`src/rtl/hazard_tracker.sv`:
```
// Scoreboard shadowing the EX/MEM/WB slots of the 5-stage pipeline: forwarding sources, load-use stalls, data waits.
// Define HAZARD_STATS_EN to build the saturating stall_count statistics counter.
module hazard_tracker #(
    parameter int unsigned REG_W = 5
) (
    input  logic             CLK,
    input  logic             RST,
    input  logic             ihit,
    input  logic             dhit,
    input  logic [REG_W-1:0] id_rs,
    input  logic [REG_W-1:0] id_rt,
    input  logic [REG_W-1:0] id_dest,
    input  logic             id_wen,
    input  logic             id_memrd,
    input  logic             id_memwr,
    input  logic             flush,
    output logic [REG_W-1:0] reg_wr_mem,
    output logic [REG_W-1:0] reg_wr_wb,
    output logic             wen_ex_mem,
    output logic             wen_mem_wb,
    output logic             stall_id,
    output logic             bubble_ex,
    output logic             freeze,
    output logic [31:0]      stall_count
);

    typedef struct packed {
        logic [REG_W-1:0] dest;
        logic             wen;
        logic             memrd;
        logic             memwr;
    } slot_t;

    typedef enum logic [1:0] {RUN, LU_STALL, DWAIT} state_t;

    state_t           state;
    slot_t            ex_q;
    slot_t            mem_q;
    slot_t            id_slot;
    logic [REG_W-1:0] wb_dest;
    logic             wb_wen;
    logic             mem_busy;
    logic             advance;
    logic             lu;

    always_comb begin
        id_slot       = '0;
        id_slot.dest  = id_dest;
        // a write to $zero is never a forwarding source
        id_slot.wen   = id_wen & (id_dest != '0);
        id_slot.memrd = id_memrd;
        id_slot.memwr = id_memwr;
    end

    always_comb begin
        mem_busy  = (mem_q.memrd | mem_q.memwr) & ~dhit;
        advance   = ihit & ~mem_busy;
        lu        = ex_q.memrd & ex_q.wen & ((ex_q.dest == id_rs) | (ex_q.dest == id_rt));
        freeze    = mem_busy;
        stall_id  = lu & ~flush;
        bubble_ex = lu | flush;
    end

    assign reg_wr_mem = mem_q.dest;
    assign wen_ex_mem = mem_q.wen;
    assign reg_wr_wb  = wb_dest;
    assign wen_mem_wb = wb_wen;

    always_ff @(posedge CLK or posedge RST) begin
        if (RST) begin
            state <= RUN;
        end else begin
            case (state)
                RUN: begin
                    if (mem_busy)
                        state <= DWAIT;
                    else if (advance & lu & ~flush)
                        state <= LU_STALL;
                end
                LU_STALL: begin
                    if (mem_busy)
                        state <= DWAIT;
                    else if (advance)
                        state <= RUN;
                end
                DWAIT: begin
                    if (dhit)
                        state <= RUN;
                end
                default: state <= RUN;
            endcase
        end
    end

    always_ff @(posedge CLK or posedge RST) begin
        if (RST) begin
            ex_q    <= '0;
            mem_q   <= '0;
            wb_dest <= '0;
            wb_wen  <= 1'b0;
        end else if (advance) begin
            wb_dest <= mem_q.dest;
            wb_wen  <= mem_q.wen;
            mem_q   <= ex_q;
            ex_q    <= bubble_ex ? '0 : id_slot;
        end else begin
            // WB retires into a bubble so a held write is presented only once
            wb_dest <= '0;
            wb_wen  <= 1'b0;
        end
    end

`ifdef HAZARD_STATS_EN
    logic [31:0] stall_q;

    always_ff @(posedge CLK or posedge RST) begin
        if (RST)
            stall_q <= '0;
        else if ((stall_id | freeze) && (stall_q != '1))
            stall_q <= stall_q + 32'd1;
    end

    assign stall_count = stall_q;
`else
    assign stall_count = '0;
`endif

endmodule
```
`config.mk`:
```
export PLATFORM = ihp-sg13g2
export DESIGN_NAME = hazard_tracker
export DESIGN_NICKNAME = d
export VERILOG_FILES = /design/src/rtl/hazard_tracker.sv
export SDC_FILE = /design/constraint.sdc
export NUM_CORES = 1
export LEC_CHECK = 0
export BUFFER_PORTS_ARGS = -buffer_cell sg13g2_buf_4
export CELL_PAD_IN_SITES_DETAIL_PLACEMENT = 1
export CELL_PAD_IN_SITES_GLOBAL_PLACEMENT = 1
export CORE_UTILIZATION = 37
export DETAILED_ROUTE_END_ITERATION = 10
export HOLD_SLACK_MARGIN = 0.03
export PLACE_DENSITY = 0.95
export SYNTH_ARGS = -nofsm -noshare
export SYNTH_HDL_FRONTEND = slang
export SYNTH_SLANG_ARGS = --single-unit
export TNS_END_PERCENT = 5
```
`constraint.sdc`:
```
create_clock -name CLK -period 1.77 [get_ports CLK]
set_input_delay 0.531 -clock CLK [delete_from_list [all_inputs] [get_ports CLK]]
set_output_delay 0.531 -clock CLK [all_outputs]
set_load 0.005 [all_outputs]
```
==> impl_metrics.py, run 1 <==
metrics = {
    "status": {
        "status": "completed",
    },
    "logic_synthesis": {
        "synth_top_area_share_pct": 49.2,
        "synth_most_common_cell": "buf_1",
        "ys_seq_elements": 22,
        "yosys_warnings": 1,
        "mappedNetlistArea_um2": 2190,
        "ys.flop_type": "dfrbpq_1",
        "yosysUniqueCellTypes": 20,
        "syn_area_per_cell_um2": 16.2,
        "syn_inst": 135,
        "yosysSeqAreaShare_pct": 49.2,
        "yosys-top-cells-count": "buf_1 (38), dfrbpq_1 (22), and2_1 (14), xor2_1 (10)",
        "ys_top_cells_by_area": "dfrbpq_1 (49%), buf_1 (13%), xor2_1 (6.6%)",
        "synth_top_area_cell": "dfrbpq_1",
    },
    "floorplan": {
        "initial_core_util_pct": 40.0,
        "die-area_um2": 12500,
        "io_pins": 70,
        "die_y_um": 112,
        "core_area_um2": 5480,
        "floorplan.rows": 19,
        "die_w_um": 112,
        "n_tap_cell": 0,
    },
    "critical_path": {
        "cpMaxStageDelayCell": "a22oi_1",
        "path_cells": "buf_8 -> xor2_1 -> nor4_2 -> a22oi_1 -> nor2_1 -> buf_4",
        "crit_type": "primary input to primary output",
        "r2r_end": "ex_q[4]",
        "slowest_delay_ns": 0.16,
        "cp-end-kind": "primary output",
        "worst-path-max-fanout": 3,
        "arrival_ns": 1.21,
        "rr_worst_depth": 6,
        "worst_setup_path_start_kind": "primary input",
        "required_ns": 1.24,
        "r2r_start": "ex_q[5]",
        "r2r_slack_ns": 0.61,
    },
    "clock_tree": {
        "cts.sinks": 22,
        "clkTransAtPathRegs_ns": 0.04,
        "clk_latency_ns": 0.19,
        "cts_tree": "built",
        "cts_made_buffers": 5,
        "cts_max_level": 2,
        "cts.hold.buffers_added": 0,
        "root_buffer": "buf_4",
        "clock_path_buffers": 2,
    },
    "timing": {
        "worst_pin_slew_ns": 0.228,
        "rsz0062_at_grt": "true",
        "setup_ws_ns": 0.0331,
        "clock_skew_ns": 0.00267,
        "drv_fanout": 0,
        "holdWs_ns": 0.297,
        "period_minus_slack_ns": 1.74,
        "max_freq_mhz": 576,
        "setup_viol": 0,
        "min_period_over_period_pct": 98.1,
        "max_slew_margin_pct": 90.9,
        "finalMaxSlewViolations": 0,
        "finalHoldViolCount": 0,
    },
    "detailed_routing": {
        "routedWlPerCell_um": 25.6,
        "wirelength_mm": 4.57,
        "num_vias": 830,
        "firstDrtPassIters": 2,
        "metal4_length_um": 0,
        "viasPerCell": 4.66,
        "ant_nets": 0,
        "metal3_length_mm": 2.03,
        "drc_errors": 0,
        "wl_metal2_mm": 2.54,
        "drtIter0Drc": 42,
    },
    "worst_hold_path": {
        "whs_path_depth": 1,
        "hp-class": "register to register",
        "hold_path_end": "wen_mem_wb",
        "worst_hold_startpoint": "wen_ex_mem",
    },
    "layout": {
        "insertedDiodeCount": 0,
        "nets": 201,
        "layout-drive-gt1-share_pct": 25.3,
        "area_growth_pct": 29.1,
    },
    "place": {
        "post-place-ws_ns": 0.00202,
        "hpwlAfterDp_mm": 3.87,
        "portBuffers": 37,
        "finalWeightedCongestion": 0.520,
    },
    "global_route": {
        "grt_overflow": 0,
        "grt_pass1_wl_mm": 6.69,
        "grt_usage_pct": 5.14,
        "antenna_found_initial": 0,
        "grt_max_degree": 9,
        "grt_pass1_vias": 953,
    },
    "pwr": {
        "pwr_density_cell_nw_per_um2": 506,
        "pwr-share-comb_pct": 22.0,
        "seq_power_share_pct": 62.7,
        "p_leak_nw": 168,
        "clkPwrFrac_pct": 15.2,
        "p_int_mw": 1.15,
        "ir_drop_mv": 7.69,
        "p_switching_mw": 0.282,
        "switching_share_pct": 19.7,
    },
    "job": {
        "maxCapViolCount": 0,
    },
}
registers in the layout, summed over array words and instances (netlist names):
name        count
reg_wr_wb       5
ex_q            8
wen_mem_wb      1
mem_q           2
wen_ex_mem      1
reg_wr_mem      5
what timing repair did:
action | in CTS | in global routing
resized for setup | 0 | 5
endpoints found under the setup margin | 0 | 2
setup buffers | 0 | 1
layer usage:
metal | vias up | part of all wire (%) | GRT usage [%]
Metal2 | 366 | 56 | 13.5
Metal4 | 0 | 0 | 0
Metal1 | 464 | - | -
Metal5 | - | 0 | 0
Metal3 | 0 | 44 | 7.77
power groups by stage:
stage               Clock [mW]  Combinational, mW  Sequential, mW
finish                   0.218              0.315           0.898
global route             0.248              0.348           0.910
CTS                      0.223              0.306           0.900
floorplan                    0              0.197           0.887
detailed placement           0              0.304           0.908
global placement             0              0.294           0.903
critical path: cells and delay by family:
kind / cells / cell delay, ns
compound gates: 1 / 0.16
xor+xnor: 1 / 0.10
buf+inv: 2 / 0.17
simple gates: 2 / 0.24
stage by stage:
step | TNS [ns] | std cells | utilization, % | power, mW | area [um^2]
2_1_floorplan | 0 | 166 | - | 1.08 | 2420
3_3_place_gp | 0 | 170 | 48.8 | 1.20 | 2680
3_5_place_dp | 0 | 170 | 48.8 | 1.21 | 2680
4_1_cts | 0 | 177 | 50.3 | 1.43 | 2760
5_1_grt | -0.0433 | 178 | 51.6 | 1.51 | 2830
6_report | 0 | 178 | 51.6 | 1.43 | 2830
kinds of logic (layout without fill, tap and decap cells):
group                  Yosys count  after routing  synth area share [%]
buffers and inverters           50             62                  17.6
AND/OR/NAND/NOR                 33             33                  13.6
flip-flops                      22             22                  49.2
AO/OA/AOI/OAI                   11             11                  5.96
XOR/XNOR                        10             10                  6.62
multiplexers                     8              8                  6.71
other                            1             32                 0.331
cell usage in the layout (no fill, tap or decap):
| cell | netlist | routed |
|---|---|---|
| a21o_1 | 8 | 8 |
| a22oi_1 | 1 | 1 |
| and2_1 | 14 | 14 |
| buf_1 | 38 | 10 |
| buf_16 | 0 | 1 |
| buf_4 | 3 | 40 |
| buf_8 | 1 | 1 |
| dfrbpq_1 | 22 | 22 |
| inv_1 | 8 | 10 |
| mux2_1 | 7 | 7 |
| mux2_2 | 1 | 1 |
| nand2_1 | 1 | 1 |
| nand2b_1 | 1 | 1 |
| nor2_1 | 5 | 5 |
| nor2b_1 | 1 | 1 |
| nor3_1 | 8 | 8 |
| nor4_2 | 0 | 2 |
| o21ai_1 | 2 | 2 |
| or4_1 | 1 | 1 |
| tielo | 1 | 32 |
| xor2_1 | 10 | 10 |
how the worst max path moves through the flow:
| stage | depth (start not counted) | endpoint | from | slack [ns] |
|---|---|---|---|---|
| CTS | 6 | stall_id | id_rs[2] | 0.0007 |
| floorplan | 5 | stall_id | id_rs[3] | 0.22 |
| finish | 6 | stall_id | id_rs[3] | 0.03 |
| global placement | 6 | stall_id | id_rs[3] | 0.04 |
| global route | 6 | stall_id | id_rs[3] | -0.04 |
| detailed placement | 6 | stall_id | id_rs[3] | 0.002 |
layout make-up:
| type | instances | area [um^2] |
|---|---|---|
| fill | 375 | 2650 |
| sequential | 22 | 1080 |
| multi-input combinational | 62 | 742 |
| timing repair buffer | 47 | 650 |
| tie | 32 | 232 |
| clock buffer | 5 | 72.6 |
| inverter | 8 | 43.5 |
| clock inverter | 2 | 10.9 |
Note: power is estimated with default switching activity, not from simulation.
==> run 2, diff against run 1 <==
==> config.mk (replaced) <==
export PLATFORM = ihp-sg13g2
export DESIGN_NAME = hazard_tracker
export DESIGN_NICKNAME = d
export VERILOG_FILES = /design/src/rtl/hazard_tracker.sv
export SDC_FILE = /design/constraint.sdc
export NUM_CORES = 1
export LEC_CHECK = 0
export CELL_PAD_IN_SITES_DETAIL_PLACEMENT = 1
export CELL_PAD_IN_SITES_GLOBAL_PLACEMENT = 1
export CORE_ASPECT_RATIO = 1.2
export CORE_UTILIZATION = 30
export DETAILED_ROUTE_END_ITERATION = 10
export DONT_BUFFER_PORTS = 1
export HOLD_SLACK_MARGIN = 0.03
export PLACE_DENSITY = 0.67
export SYNTH_ARGS = -nofsm -noshare
export SYNTH_HDL_FRONTEND = slang
export SYNTH_SLANG_ARGS = --single-unit
export TNS_END_PERCENT = 5
==> impl_metrics.py, run 2 (synthesized netlist as in run 1, its figures left out) <==
metrics = {
    "timing": {
        "worst_pin_slew_ns": 0.281,
        "rsz0062_at_grt": "false",
        "finalHoldViolCount": 0,
        "drv_fanout": 0,
        "period_minus_slack_ns": 1.65,
        "setup_tns_ns": 0,
        "clock_skew_ns": 0.00324,
        "max_slew_margin_pct": 88.8,
        "finalMaxSlewViolations": 0,
        "setup_viol": 0,
        "min_period_over_period_pct": 93.4,
        "max_freq_mhz": 605,
    },
    "place": {
        "dpl-instance-area_um2": 2120,
        "portBuffers": 0,
        "hpwlAfterDp_mm": 3.61,
        "finalWeightedCongestion": 0.618,
        "place_inst": 130,
    },
    "critical_path": {
        "crit_type": "primary input to primary output",
        "worst_setup_path_start_kind": "primary input",
        "worst-path-max-fanout": 3,
        "worst_path_dominant_cell_family": "simple AND/OR/NAND/NOR gates",
        "cpMaxStageDelayCell": "nor4_1",
        "path_cells": "xor2_1 -> nor4_1 -> a22oi_1 -> nor2_1",
        "slowest_delay_ns": 0.22,
        "crit_buf_inv": 0,
        "cp-end-kind": "primary output",
        "required_ns": 1.24,
        "arrival_ns": 1.12,
    },
    "global_route": {
        "grt_pass1_wl_mm": 6.00,
        "grt_pass1_vias": 800,
        "grt_usage_pct": 4.07,
        "grt_max_degree": 11,
        "antenna_found_initial": 0,
        "grt_overflow": 0,
    },
    "clock_tree": {
        "cts.sinks": 22,
        "clk_latency_ns": 0.19,
        "root_buffer": "buf_4",
        "clock_path_buffers": 2,
        "cts_tree": "built",
        "cts_max_level": 2,
        "clkTransAtPathRegs_ns": 0.04,
        "cts.hold.buffers_added": 0,
        "cts_made_buffers": 5,
        "cts_setup_buffers": 0,
        "cts_resized": 0,
    },
    "detailed_routing": {
        "firstDrtPassIters": 3,
        "wl_metal2_mm": 1.92,
        "routedWlPerCell_um": 30.5,
        "metal3_length_mm": 2.20,
        "topRoutingLayerUsed": "Metal4",
        "drc_errors": 0,
        "ant_nets": 0,
        "viasPerCell": 5.04,
        "num_vias": 691,
        "metal4_length_um": 51,
        "drtIter0Drc": 9,
        "wirelength_mm": 4.18,
    },
    "pwr": {
        "switching_share_pct": 19.2,
        "power_mw": 1.30,
        "pwr-share-comb_pct": 13.7,
        "p_switching_mw": 0.248,
        "pwr_density_cell_nw_per_um2": 589,
        "seq_power_share_pct": 69.9,
        "clkPwrFrac_pct": 16.4,
        "p_leak_nw": 299,
        "p_int_mw": 1.05,
        "ir_drop_mv": 2.12,
    },
    "floorplan": {
        "die_w_um": 113,
        "core_area_um2": 7050,
        "n_tap_cell": 0,
        "floorplan.rows": 24,
        "die-area_um2": 14500,
        "die_y_um": 129,
        "io_pins": 70,
        "initial_core_util_pct": 31.1,
    },
    "job": {
        "maxCapViolCount": 0,
    },
    "layout": {
        "fill_cells": 519,
        "instances_no_fill": 137,
        "layout_commonest_cell": "tielo",
        "nets": 160,
        "layout-drive-gt1-share_pct": 4.38,
        "area_growth_pct": 0.414,
        "design_area_um2": 2200,
        "mostFrequentLayoutCells": "tielo (32), dfrbpq_1 (22), and2_1 (14), xor2_1 (10), inv_1 (10)",
        "insertedDiodeCount": 0,
        "largest_register": "ex_q",
        "largest_reg_flops": 8,
    },
    "status": {
        "status": "completed",
    },
    "worst_hold_path": {
        "hp-class": "register to register",
    },
}
run 2: cell types whose count changed in the layout (fill, tap and decap cells not counted):
cell    previous run  this run
nor4_1             0         2
buf_8              1         0
nor4_2             2         0
buf_1             10         6
buf_16             1         0
buf_4             40         5
run 2: final timing paths:
path	startpoint	to	slack (ns)	depth (start not counted)
max reg2reg	ex_q[4]	ex_q[3]	0.62	5
max in group asynchronous	RST	ex_q[1]	0.86	2
min	reg_wr_mem[0]	reg_wr_wb[0]	0.30	1
max	id_rt[1]	stall_id	0.12	4
min reg2reg	reg_wr_mem[0]	reg_wr_wb[0]	0.30	1
min in group asynchronous	RST	mem_q[1]	0.63	1
run 2: layout make-up:
cell class	count	area [um^2]	area share, %
tie cells	32	232	10.6
repair buffers	6	43.5	1.98
flip-flops and latches	22	1080	49.0
inverters	8	43.5	1.98
multi-input cells	62	720	32.7
clock buffers	5	72.6	3.30
clock inverters	2	10.9	0.495
run 2: power groups by stage:
stage                     clock, mW  combinational, mW  sequential (mW)
final                         0.212              0.178            0.906
after global routing          0.239              0.201            0.918
after floorplan                   0              0.197            0.887
after detailed placement          0              0.174            0.918
after CTS                     0.219              0.176            0.910
after global placement            0              0.169            0.914
run 2: layer usage:
metal / global-route usage [%] / vias up
Metal5: 0 / -
Metal4: 0.233 / 0
Metal3: 7.31 / 4
Metal2: 8.90 / 300
Metal1: - / 387
run 2: per-stage QoR:
step	hold slack, ns	utilization [%]	setup WS, ns
6_report	0.302	31.2	0.117
5_1_grt	0.325	31.2	0.0328
4_1_cts	0.313	31.2	0.114
3_5_place_dp	0.303	30.0	0.115
3_3_place_gp	0.300	30.0	0.152
2_1_floorplan	0.263	-	0.218
